File: config.mk
export PLATFORM = ihp-sg13g2
export DESIGN_NAME = merge_arbiter_flat
export DESIGN_NICKNAME = d
export VERILOG_FILES = /design/src/rtl/noc_pkg.sv /design/src/rtl/merge_arbiter_if.sv /design/src/rtl/rr_pick3.sv /design/src/rtl/merge_arbiter.sv /design/src/flat_wrapper.sv
export SDC_FILE = /design/constraint.sdc
export NUM_CORES = 1
export LEC_CHECK = 0
export ABC_AREA = 1
export BUFFER_PORTS_ARGS = -buffer_cell sg13g2_buf_2
export CORE_AREA = 22 22 85 88
export CTS_BUF_LIST = sg13g2_buf_4 sg13g2_buf_8
export DETAILED_ROUTE_END_ITERATION = 10
export DIE_AREA = 0 0 107 110
export PLACE_DENSITY = 0.45
export RECOVER_POWER = 50
export SETUP_SLACK_MARGIN = 0.05
export SLEW_MARGIN = 5
export SYNTH_ARGS = -nofsm -noshare
export SYNTH_HDL_FRONTEND = slang
export SYNTH_SLANG_ARGS = --single-unit
File: constraint.sdc
create_clock -name clk -period 2.4 [get_ports clk]
set_input_delay 0.36 -clock clk [delete_from_list [all_inputs] [get_ports clk]]
set_output_delay 0.36 -clock clk [all_outputs]
set_load 0.005 [all_outputs]
File: src/rtl/noc_pkg.sv
// Shared NoC definitions: port counts, select width and arbiter state encoding.
package noc_pkg;

  localparam int NUM_IN = 3;
  localparam int SEL_W  = 2;
  localparam int FLIT_W = 11;

  typedef enum logic [0:0] {
    IDLE  = 1'b0,
    OFFER = 1'b1
  } arb_state_t;

  // Convert a select value (0..2) into a one-hot port vector; 3 maps to no port.
  function automatic logic [NUM_IN-1:0] sel_onehot(input logic [SEL_W-1:0] sel);
    logic [NUM_IN-1:0] oh;
    case (sel)
      2'd0:    oh = 3'b001;
      2'd1:    oh = 3'b010;
      2'd2:    oh = 3'b100;
      default: oh = 3'b000;
    endcase
    return oh;
  endfunction

endpackage

File: src/rtl/merge_arbiter_if.sv
// Handshake bundle between the input ports, the merge control channel and the
// downstream credit return. The master side is the arbiter itself.
interface merge_arbiter_if import noc_pkg::*; ();

  logic [NUM_IN-1:0] req;
  logic [NUM_IN-1:0] req_ack;
  logic              ctrl_valid;
  logic              ctrl_ready;
  logic [SEL_W-1:0]  ctrl_data;
  logic              credit_ret;
  logic              credit_err;

  modport master (
    input  req,
    input  ctrl_ready,
    input  credit_ret,
    output req_ack,
    output ctrl_valid,
    output ctrl_data,
    output credit_err
  );

  modport slave (
    output req,
    output ctrl_ready,
    output credit_ret,
    input  req_ack,
    input  ctrl_valid,
    input  ctrl_data,
    input  credit_err
  );

endinterface

File: src/rtl/rr_pick3.sv
// Three-way round-robin pick: the search starts at the port after the last
// grant and wraps modulo 3, so the last granted port is checked last.
module rr_pick3 import noc_pkg::*; (
  input  logic [NUM_IN-1:0] req,
  input  logic [SEL_W-1:0]  last,
  output logic [SEL_W-1:0]  sel,
  output logic              any
);

  // Priority search rotated by the previous grant.
  always_comb begin
    sel = 2'd0;
    any = |req;
    case (last)
      2'd0: begin
        if (req[1])      sel = 2'd1;
        else if (req[2]) sel = 2'd2;
        else if (req[0]) sel = 2'd0;
        else             sel = 2'd0;
      end
      2'd1: begin
        if (req[2])      sel = 2'd2;
        else if (req[0]) sel = 2'd0;
        else if (req[1]) sel = 2'd1;
        else             sel = 2'd0;
      end
      default: begin
        if (req[0])      sel = 2'd0;
        else if (req[1]) sel = 2'd1;
        else if (req[2]) sel = 2'd2;
        else             sel = 2'd0;
      end
    endcase
  end

endmodule

File: src/rtl/merge_arbiter.sv
// Credit-gated round-robin arbiter that offers one select token at a time to
// a merge control channel. Every accepted token is followed by one IDLE
// bubble so a port's req has dropped before the next pick looks at it.
module merge_arbiter import noc_pkg::*; #(
  parameter int CREDITS = 4
) (
  input  logic            clk,
  input  logic            reset,
  merge_arbiter_if.master bus
);

  localparam logic [2:0] CREDIT_MAX = 3'(CREDITS);

  arb_state_t       state_r;
  arb_state_t       state_nxt_s;
  logic [SEL_W-1:0] ctrl_data_r;
  logic [SEL_W-1:0] last_grant_r;
  logic [2:0]       credit_cnt_r;
  logic             credit_err_r;
  logic [SEL_W-1:0] pick_sel_s;
  logic             pick_any_s;
  logic             load_s;
  logic             accept_s;

  rr_pick3 u_pick (
    .req  (bus.req),
    .last (last_grant_r),
    .sel  (pick_sel_s),
    .any  (pick_any_s)
  );

  // Next-state logic: pick in IDLE when credit allows, hold the offer until accepted.
  always_comb begin
    state_nxt_s = state_r;
    load_s      = 1'b0;
    accept_s    = 1'b0;
    case (state_r)
      IDLE: begin
        if (pick_any_s && (credit_cnt_r != 3'd0)) begin
          state_nxt_s = OFFER;
          load_s      = 1'b1;
        end else begin
          state_nxt_s = IDLE;
        end
      end
      OFFER: begin
        if (bus.ctrl_ready) begin
          state_nxt_s = IDLE;
          // A reset in the handshake cycle abandons the token, so no ack.
          accept_s    = ~reset;
        end else begin
          state_nxt_s = OFFER;
        end
      end
      default: begin
        state_nxt_s = IDLE;
      end
    endcase
  end

  // State register.
  always_ff @(posedge clk) begin
    if (reset) begin
      state_r <= IDLE;
    end else begin
      state_r <= state_nxt_s;
    end
  end

  // Capture the pick when an offer starts and remember the accepted port.
  always_ff @(posedge clk) begin
    if (reset) begin
      ctrl_data_r  <= 2'd0;
      last_grant_r <= 2'd2;
    end else begin
      if (load_s) begin
        ctrl_data_r <= pick_sel_s;
      end
      if (accept_s) begin
        last_grant_r <= ctrl_data_r;
      end
    end
  end

  // Downstream credit tracking with saturation and a sticky overflow flag.
  always_ff @(posedge clk) begin
    if (reset) begin
      credit_cnt_r <= CREDIT_MAX;
      credit_err_r <= 1'b0;
    end else begin
      case ({accept_s, bus.credit_ret})
        2'b10: begin
          credit_cnt_r <= credit_cnt_r - 3'd1;
        end
        2'b01: begin
          if (credit_cnt_r == CREDIT_MAX) begin
            credit_err_r <= 1'b1;
          end else begin
            credit_cnt_r <= credit_cnt_r + 3'd1;
          end
        end
        default: begin
          credit_cnt_r <= credit_cnt_r;
        end
      endcase
    end
  end

  assign bus.ctrl_valid = (state_r == OFFER);
  assign bus.ctrl_data  = ctrl_data_r;
  assign bus.req_ack    = accept_s ? sel_onehot(ctrl_data_r) : 3'b000;
  assign bus.credit_err = credit_err_r;

endmodule

File: src/flat_wrapper.sv
// flat-port wrapper written by rule: the top's interface ports become plain ports
module merge_arbiter_flat import noc_pkg::*;
#(
  parameter int CREDITS = 4
)
  (clk, reset, bus_req, bus_ctrl_ready, bus_credit_ret, bus_req_ack, bus_ctrl_valid, bus_ctrl_data, bus_credit_err);
  merge_arbiter_if bus_i ();
  input  logic clk;
  input  logic reset;
  input wire logic [$bits(bus_i.req)-1:0] bus_req;
  input wire logic [$bits(bus_i.ctrl_ready)-1:0] bus_ctrl_ready;
  input wire logic [$bits(bus_i.credit_ret)-1:0] bus_credit_ret;
  output wire logic [$bits(bus_i.req_ack)-1:0] bus_req_ack;
  output wire logic [$bits(bus_i.ctrl_valid)-1:0] bus_ctrl_valid;
  output wire logic [$bits(bus_i.ctrl_data)-1:0] bus_ctrl_data;
  output wire logic [$bits(bus_i.credit_err)-1:0] bus_credit_err;
  assign bus_i.req = bus_req;
  assign bus_i.ctrl_ready = bus_ctrl_ready;
  assign bus_i.credit_ret = bus_credit_ret;
  assign bus_req_ack = bus_i.req_ack;
  assign bus_ctrl_valid = bus_i.ctrl_valid;
  assign bus_ctrl_data = bus_i.ctrl_data;
  assign bus_credit_err = bus_i.credit_err;
  merge_arbiter #(.CREDITS(CREDITS)) u_core (.clk(clk), .reset(reset), .bus(bus_i));
endmodule
After elaboration in Yosys (flattened, before gate mapping) --
Cells that the tools add are included.
Word-level totals: bits in registers 9, latch bits 0, RAM bits 0, ROM bits 0, memories 0
Cells by class: add/sub/neg operators 2, $mul 0, div/mod/pow operators 0, $lt $le $gt $ge 0, eq/ne operators 7, shifts and indexed selects 0, muxes and demuxes 17, bitwise logic cells 2, reductions and logical operators 8
Operators by type and width (count):
- $pmux 3 s3 | 1
- $mux 2 | 4
- $mux 1 | 7
- $eq 2x1->1 const B | 3
- $mux 3 | 2
- $pmux 3 s2 | 1
- $eq 2x2->1 const B | 2
- $logic_not 2->1 | 2
- $pmux 2 s2 | 1
- $reduce_and 2->1 | 2
- $add 3x1->3 const B | 1
- $eq 3x3->1 const B | 1
- $reduce_bool 3->1 | 1
- $reduce_or 3->1 | 1
- $sub 3x1->3 const B | 1
- $ne 2x2->1 const B | 1
- $not 1->1 | 2
- $pmux 1 s2 | 1
- $reduce_bool 2->1 | 1
- $logic_and 1x1->1 | 1

Logic depth before layout (Yosys ltp) --
Gate-level depths: netlist of the first run.
depth in word-level cells 6, gate-level depth with buffers 8

Hierarchy --
A second synthesis of the first run with hierarchy kept.
Unflattened totals: cell total of the unflattened synthesis 73, area, all modules 983.4 um^2
By module, submodules not included:
- merge_arbiter | times used 1, cells an instance 61, area an instance 874.5 um^2, sequential area each 440.9 um^2
- rr_pick3 | times used 1, cells an instance 12, area an instance 108.9 um^2, sequential area each 0.0 um^2

Worst setup path before layout of the first run --
OpenSTA, ideal clock, no wires.
path type input to output, start in reset, end out bus_req_ack[2], arrival 0.775 ns, slack 1.265 ns, stages 6, buffers on the path 1, cell sequence inv_4 nand3_1 buf_8 inv_1 nand2_1 nor2_1
Between the ends: longest elaborated chain between the ends 4
Ends and longest elaborated chain:
- start: declaration | RTL line flat_wrapper.sv:9 | input logic reset;
- $not 1->1 | RTL line merge_arbiter.sv:50 | accept_s = ~reset;
- $mux 1 | RTL line merge_arbiter.sv:47 | if (bus.ctrl_ready) begin
- $mux 1 | RTL line merge_arbiter.sv:37 | case (state_r)
- $mux 3 | RTL line merge_arbiter.sv:111 | assign bus.req_ack = accept_s ? sel_onehot(ctrl_data_r) : 3'b000;
- end: declaration | RTL line flat_wrapper.sv:13 | output wire logic [$bits(bus_i.req_ack)-1:0] bus_req_ack;
No other way between the ends.

Worst setup path after layout of the first run --
Ends and elaborated chain as after synthesis.

==> impl_summary.txt, run 1 <==
----------------------------------------------------
[Global route]
  GRT overflow ... 0
  Maximum number of pins on one net before global-route repair ... 9
  Total GRT Usage ... 0.0222
  Wire length of the first global-routing pass ... 2710 µm
  Via count of the first global-routing pass ... 488
  Number of antenna violations at the first check in global routing ... 0

[Placed design]
  Gp weighted congestion ... 0.466
  Total instance count after detailed placement ... 87
  Number of port buffers ... 13
  HPWL after DPL ... 1420 µm

[Power]
  Internal Pwr Total ... 0.301 mW
  Combinational Power Share ... 0.166
  Switching pwr ... 0.0806 mW
  Leakage power total ... 179 nW
  Power Dens Cells ... 329 nW/µm²
  Switching part of the total ... 0.211
  Clock power share ... 0.211
  Part of the total power dissipated in sequential elements ... 0.623
  Max IR drop VDD ... 1.88 mV

[Clocking]
  Number of buffers added to fix hold violations after cts ... 0
  Clock-pin transition on the worst setup and hold timing paths ... 40 ps
  CTS tree ... done
  CTS buffer count ... 3
  Setup Fix Bufs, Post-CTS ... 0
  Clk root buf ... sg13g2_buf_4
  Clock Sinks ... 9
  Quantity of gates resized following cts ... 0
  Later-pin clock latency in the skew report ... 170 ps
  Bufs on Longest Clock Path ... 2
  H-tree depth ... 1

[STA]
  Setup repair after global routing missed its margin ... false
  Post-route clock skew ... 3.22 ps
  Number of hold-slack violations in the final timing report ... 0
  Worst slew margin relative to its limit ... 0.877
  Number of setup violations in the final report ... 0
  Slew at the pin closest to its max-slew limit ... 309 ps
  Final worst path period share ... 0.659
  Max-fanout violation count ... 0
  Min cycle time layout ... 1580 ps
  Final Max Tran Viols ... 0
  Highest achievable clock rate ... 632 MHz
  Total negative setup slack ... 0 ps

[Die]
  Overall die height ... 110 µm
  Die Area ... 11,800 µm²
  Number of top-level design ports ... 14
  Core outline area ... 4040 µm²
  Number of cell rows ... 17
  Tap Count ... 0
  Die boundary width ... 107 µm
  Initial core utilization ... 0.239

[Logic synthesis]
  Flip-flop cell with the highest count after synthesis ... sg13g2_dfrbpq_1
  Post-synthesis cell area ... 967 µm²
  Ranking of synthesized cells by area ... sg13g2_dfrbpq_1 46%, sg13g2_a21oi_1 10%, sg13g2_o21ai_1 5.6%
  Number of standard cells after synthesis ... 67
  Number of distinct library cells after synthesis ... 22
  Synth Register Bits ... 9
  Cell types with the highest counts after synthesis ... 11 x sg13g2_a21oi_1, 9 x sg13g2_dfrbpq_1, 8 x sg13g2_inv_1
  Yosys warns ... 1
  Post-synthesis area per instance ... 14.4 µm²
  Top cell type by total area after synthesis ... sg13g2_dfrbpq_1
  Synth top area share ... 0.456
  Cell with the most instances after synthesis ... sg13g2_a21oi_1
  Share of the yosys chip area belonging to registers ... 0.456

[Setup path]
  Sort of element at the start of the critical path ... input port
  Kind of end point of the critical path ... output pin
  Critical-path maximum fanout ... 8
  Worst endpoint required time ... 2040 ps
  Class of the most critical setup path ... in -> out
  Arrival time at the worst endpoint ... 1220 ps

[Routing]
  DRC marker count from the first detailed-route iteration ... 33
  Total length of routed Metal3 wires ... 774 µm
  Routed length on Metal4 ... 11 µm
  Sum of routed wire segments on Metal2 ... 914 µm
  Average detailed-routed wire length per instance ... 18.7 µm
  Average via count per standard cell ... 5.21
  1st-pass router iterations ... 4
  Via count ... 474
  Post-route ant nets ... 0
  DRC ... 0
  DRT Wirelength ... 1700 µm

[Final layout]
  Number of diodes added for antenna fixing ... 0
  Total number of nets in the final design ... 99
  Layout Area Growth over Synthesis ... 19.9%
  Non-filler instance count after layout ... 91
  Share of final-layout standard cells stronger than drive strength 1 ... 0.176

[Min path]
  Worst hold path class ... reg -> reg

[Outcome]
  Outcome ... complete, no violations

[Flow run]
  Max-capacitance violation count ... 0

----------------------------------------------------
## critical path: stages
cell,delay (ps)
sg13g2_buf_1,130
sg13g2_inv_4,50
sg13g2_nand3_1,270
sg13g2_inv_1,160
sg13g2_nand2_1,100
sg13g2_nor2_1,70
sg13g2_buf_2,90
## worst paths after layout
path                         start                endpoint  slack [ps]  depth (start not counted)
max                          reset          bus_req_ack[2]         820                          7
max reg2reg  u_core.bus.ctrl_valid  u_core.credit_cnt_r[1]        1280                          5
min reg2reg  u_core.bus.credit_err   u_core.bus.credit_err         300                          2
min          u_core.bus.credit_err   u_core.bus.credit_err         300                          2
## state kept, by name, indices dropped and copies added, names as in the netlist
signal                 count
u_core.last_grant_r        2
u_core.bus.ctrl_valid      1
u_core.bus.ctrl_data       2
u_core.credit_cnt_r        3
u_core.bus.credit_err      1
## kinds of logic after synthesis
family	synth area share
buffers and inverters	0.0882
AO/OA/AOI/OAI	0.188
flip-flops	0.456
XOR/XNOR	0.0450
other	0.00750
AND/OR/NAND/NOR	0.216
## final cells by class
cell class | instances | area, µm²
repair buffers | 13 | 109
flip-flops and latches | 9 | 441
fillers | 298 | 2880
clock buffers | 3 | 43.5
inverters | 10 | 61.7
clock inverters | 1 | 5.44
multi-input cells | 46 | 434
tie cells | 9 | 65.3
## placed cells by master (no fill, tap or decap)
cell,n
sg13g2_buf_1,5
sg13g2_dfrbpq_1,9
sg13g2_inv_2,1
sg13g2_xnor2_1,3
sg13g2_nand3_1,2
sg13g2_inv_4,1
sg13g2_buf_4,3
sg13g2_nand2_1,6
sg13g2_a21oi_2,1
sg13g2_a21o_1,1
sg13g2_tiehi,9
sg13g2_a21oi_1,11
sg13g2_nand4_1,1
sg13g2_nor2b_1,1
sg13g2_o21ai_1,6
sg13g2_nor2b_2,1
sg13g2_nand2_2,1
sg13g2_nand2b_1,1
sg13g2_or2_1,1
sg13g2_nor3_1,4
sg13g2_nor2_1,5
sg13g2_and3_1,1
sg13g2_buf_2,8
sg13g2_inv_1,9
## power by group through the flow
stage | clock network [mW] | logic (mW) | registers [mW]
2_1_floorplan | 0 | 0.0457 | 0.238
3_5_place_dp | 0 | 0.0660 | 0.240
5_1_grt | 0.0906 | 0.0733 | 0.239
3_3_place_gp | 0 | 0.0664 | 0.241
6_report | 0.0806 | 0.0632 | 0.238
4_1_cts | 0.0842 | 0.0662 | 0.238
## metal layers
metal	global-route usage	share of wire
Metal5	0	0
Metal4	0	0.0065
Metal2	0.0507	0.54
Metal3	0.0392	0.46
## metrics by stage
step	worst slack (ps)	cell area (µm²)	power, mW	util	hold slack, ps
floorplan	1270	1030	0.284	-	276
global placement	899	1120	0.307	0.277	299
detailed placement	856	1120	0.306	0.277	298
CTS	854	1170	0.389	0.289	311
global route	697	1160	0.403	0.287	334
finish	819	1160	0.381	0.287	300
No activity file was read; power rests on OpenSTA's default activity.
==> run 2: changes to the inputs <==
--- a/config.mk
+++ b/config.mk
@@ -5,7 +5,7 @@
 export SDC_FILE = /design/constraint.sdc
 export NUM_CORES = 1
 export LEC_CHECK = 0
-export ABC_AREA = 1
+export ABC_AREA = 0
 export BUFFER_PORTS_ARGS = -buffer_cell sg13g2_buf_2
 export CORE_AREA = 22 22 85 88
 export CTS_BUF_LIST = sg13g2_buf_4 sg13g2_buf_8
==> constraint.sdc (replaced) <==
create_clock -name clk -period 1.3 [get_ports clk]
set_input_delay 0.195 -clock clk [delete_from_list [all_inputs] [get_ports clk]]
set_output_delay 0.195 -clock clk [all_outputs]
set_load 0.005 [all_outputs]
==> impl_summary.txt, run 2 <==
----------------------------------------------------
[Outcome]
  Outcome ... complete, no violations

[Logic synthesis]
  Number of standard cells after synthesis ... 63 (-6.0%)
  Cell types with the highest counts after synthesis ... 9 x sg13g2_dfrbpq_1, 7 x sg13g2_nor3_1, 6 x sg13g2_a21oi_1
  Post-synthesis area per instance ... 14.7 µm² (+1.6%)
  Synth top area share ... 0.477 (+0.0215)
  Synth Register Bits ... 9 (unchanged)
  Cell with the most instances after synthesis ... sg13g2_dfrbpq_1
  Yosys warns ... 1 (unchanged)
  Share of the yosys chip area belonging to registers ... 0.477 (+0.0215)
  Top cell type by total area after synthesis ... sg13g2_dfrbpq_1
  Number of distinct library cells after synthesis ... 18 (-18%)
  Post-synthesis cell area ... 924 µm² (-4.5%)
  Flip-flop cell with the highest count after synthesis ... sg13g2_dfrbpq_1
  Ranking of synthesized cells by area ... sg13g2_dfrbpq_1 48%, sg13g2_nor3_1 6.9%, sg13g2_a21oi_1 5.9%

[Final layout]
  Number of diodes added for antenna fixing ... 0 (unchanged)
  Fill cell instance count of the final layout ... 297 (-0.34%)
  Share of the core filled with cells ... 0.284 (-0.00269)
  Non-filler instance count after layout ... 89 (-2.2%)
  Final instance area ... 1150 µm² (-0.94%)
  Most used cells in the layout excluding fill and tap cells ... 9 x sg13g2_buf_2, 9 x sg13g2_dfrbpq_1, 9 x sg13g2_tiehi, 7 x sg13g2_nor3_1
  Share of final-layout standard cells stronger than drive strength 1 ... 0.135 (-0.0410)
  Flip-flop count of the largest register, all copies and words added ... 3 (unchanged)
  Layout Area Growth over Synthesis ... 24.4%
  Register with the highest flop count ... u_core.credit_cnt_r
  Total number of nets in the final design ... 97 (-2.0%)

[Routing]
  DRC ... 0 (unchanged)
  Post-route ant nets ... 0 (unchanged)
  Via count ... 461 (-2.7%)
  DRC marker count from the first detailed-route iteration ... 37 (+12%)
  DRT Wirelength ... 1880 µm (+11%)
  1st-pass router iterations ... 3 (-1)
  Average via count per standard cell ... 5.18 (-0.56%)
  Average detailed-routed wire length per instance ... 21.1 µm (+13%)

[Setup path]
  Kind of end point of the critical path ... output pin
  Critical-path maximum fanout ... 6 (-2)
  Reg2Reg Launch Point ... u_core.bus.ctrl_valid
  Arrival time at the worst endpoint ... 850 ps (-370 ps)
  Worst endpoint required time ... 1110 ps (-930 ps)
  Launch point of the critical path ... u_core.bus.ctrl_valid
  Class of the most critical setup path ... reg -> out
  Sort of element at the start of the critical path ... flip-flop

[Placed design]
  Gp weighted congestion ... 0.463 (-0.64%)
  Total instance count after detailed placement ... 85 (-2.3%)
  Number of port buffers ... 13 (unchanged)
  Pre-CTS setup slack ... 185 ps (-671 ps)
  Post-Place Cell Area ... 1110 µm² (-1.1%)
  HPWL after DPL ... 1580 µm (+11%)

[Die]
  Number of top-level design ports ... 14 (unchanged)
  Tap Count ... 0 (unchanged)
  Die boundary width ... 107 µm (unchanged)
  Core outline area ... 4040 µm² (unchanged)
  Overall die height ... 110 µm (unchanged)
  Die Area ... 11,800 µm² (unchanged)
  Initial core utilization ... 0.229 (-0.0108)
  Number of cell rows ... 17 (unchanged)

[Min path]
  Worst hold path class ... in -> reg
  Worst min-delay path startpoint ... reset

[STA]
  Total negative setup slack ... 0 ps (unchanged)
  Worst slack on hold paths ... 192 ps (-109 ps)
  Number of setup violations in the final report ... 0 (unchanged)
  Min setup slack post-route ... 255 ps (-563 ps)
  Min cycle time layout ... 1040 ps
  Final Max Tran Viols ... 0 (unchanged)
  Slew at the pin closest to its max-slew limit ... 258 ps (-50.7 ps)
  Max-fanout violation count ... 0 (unchanged)
  Number of hold-slack violations in the final timing report ... 0 (unchanged)
  Setup repair after global routing missed its margin ... false
  Highest achievable clock rate ... 957 MHz
  Post-route clock skew ... 4.24 ps (+1.03 ps)
  Final worst path period share ... 0.804
  Worst slew margin relative to its limit ... 0.897 (+0.0202)

[Power]
  Max IR drop VDD ... 1.71 mV (-9.0%)
  Overall power ... 0.639 mW (+68%)
  Leakage power total ... 181 nW (+0.68%)
  Power Dens Cells ... 556 nW/µm² (+69%)

[Clocking]
  CTS tree ... done
  Clock-pin transition on the worst setup and hold timing paths ... 40 ps (about the same)
  Clk root buf ... sg13g2_buf_4
  Number of buffers added to fix hold violations after cts ... 0 (unchanged)
  Bufs on Longest Clock Path ... 2 (unchanged)
  Setup Fix Bufs, Post-CTS ... 0 (unchanged)
  H-tree depth ... 1 (unchanged)
  Quantity of gates resized following cts ... 0 (unchanged)
  CTS buffer count ... 3 (unchanged)
  Later-pin clock latency in the skew report ... 170 ps (about the same)
  Clock Sinks ... 9 (unchanged)

[Global route]
  Maximum number of pins on one net before global-route repair ... 8 (-1)
  GRT overflow ... 0 (unchanged)
  Wire length of the first global-routing pass ... 2930 µm (+8.2%)
  Via count of the first global-routing pass ... 464 (-4.9%)
  Number of antenna violations at the first check in global routing ... 0 (unchanged)
  Total GRT Usage ... 0.0235 (+0.00126)

[Flow run]
  Max-capacitance violation count ... 0 (unchanged)

----------------------------------------------------
==> run 2: cell families after synthesis <==
logic type      after synthesis  share of synthesized area
flops                         9                      0.477
compound gates               11                      0.116
buf+inv                       5                     0.0314
other cells                   1                    0.00786
mux                           2                     0.0393
simple gates                 35                      0.328
==> run 2: cell type report <==
type / count / area, µm² / area share
timing repair buffer: 15 / 125 / 0.109
multi-input combinational: 48 / 446 / 0.389
clock buffer: 3 / 43.5 / 0.0379
tie: 9 / 65.3 / 0.0569
clock inverter: 1 / 5.44 / 0.00474
inverter: 4 / 21.8 / 0.0190
sequential: 9 / 441 / 0.384
==> run 2: per-layer routing <==
| metal | wire (µm) | GRT usage |
|---|---|---|
| Metal2 | 887 | 0.0523 |
| Metal4 | 0 | 0 |
| Metal5 | 0 | 0 |
| Metal3 | 992 | 0.0424 |
==> run 2: power breakdown <==
group | internal (mW) | switching, mW
combinational | 0.0367 | 0.0394
clock | 0.0870 | 0.0682
sequential | 0.394 | 0.0134
==> run 2: worst paths after layout <==
| path | to | slack (ps) | cells after the start |
|---|---|---|---|
| worst min register to register | u_core.bus.credit_err | 300 | 2 |
| worst min-delay path | u_core.bus.credit_err | 190 | 2 |
| worst max-delay path | bus_req_ack[1] | 260 | 3 |
| worst max register to register | u_core.credit_cnt_r[1] | 300 | 4 |
==> run 2: worst max-delay path: stages (launching register included) <==
cell             delay (ps)
sg13g2_dfrbpq_1         190
sg13g2_nand3b_1         220
sg13g2_nor3_1           150
sg13g2_buf_2            120
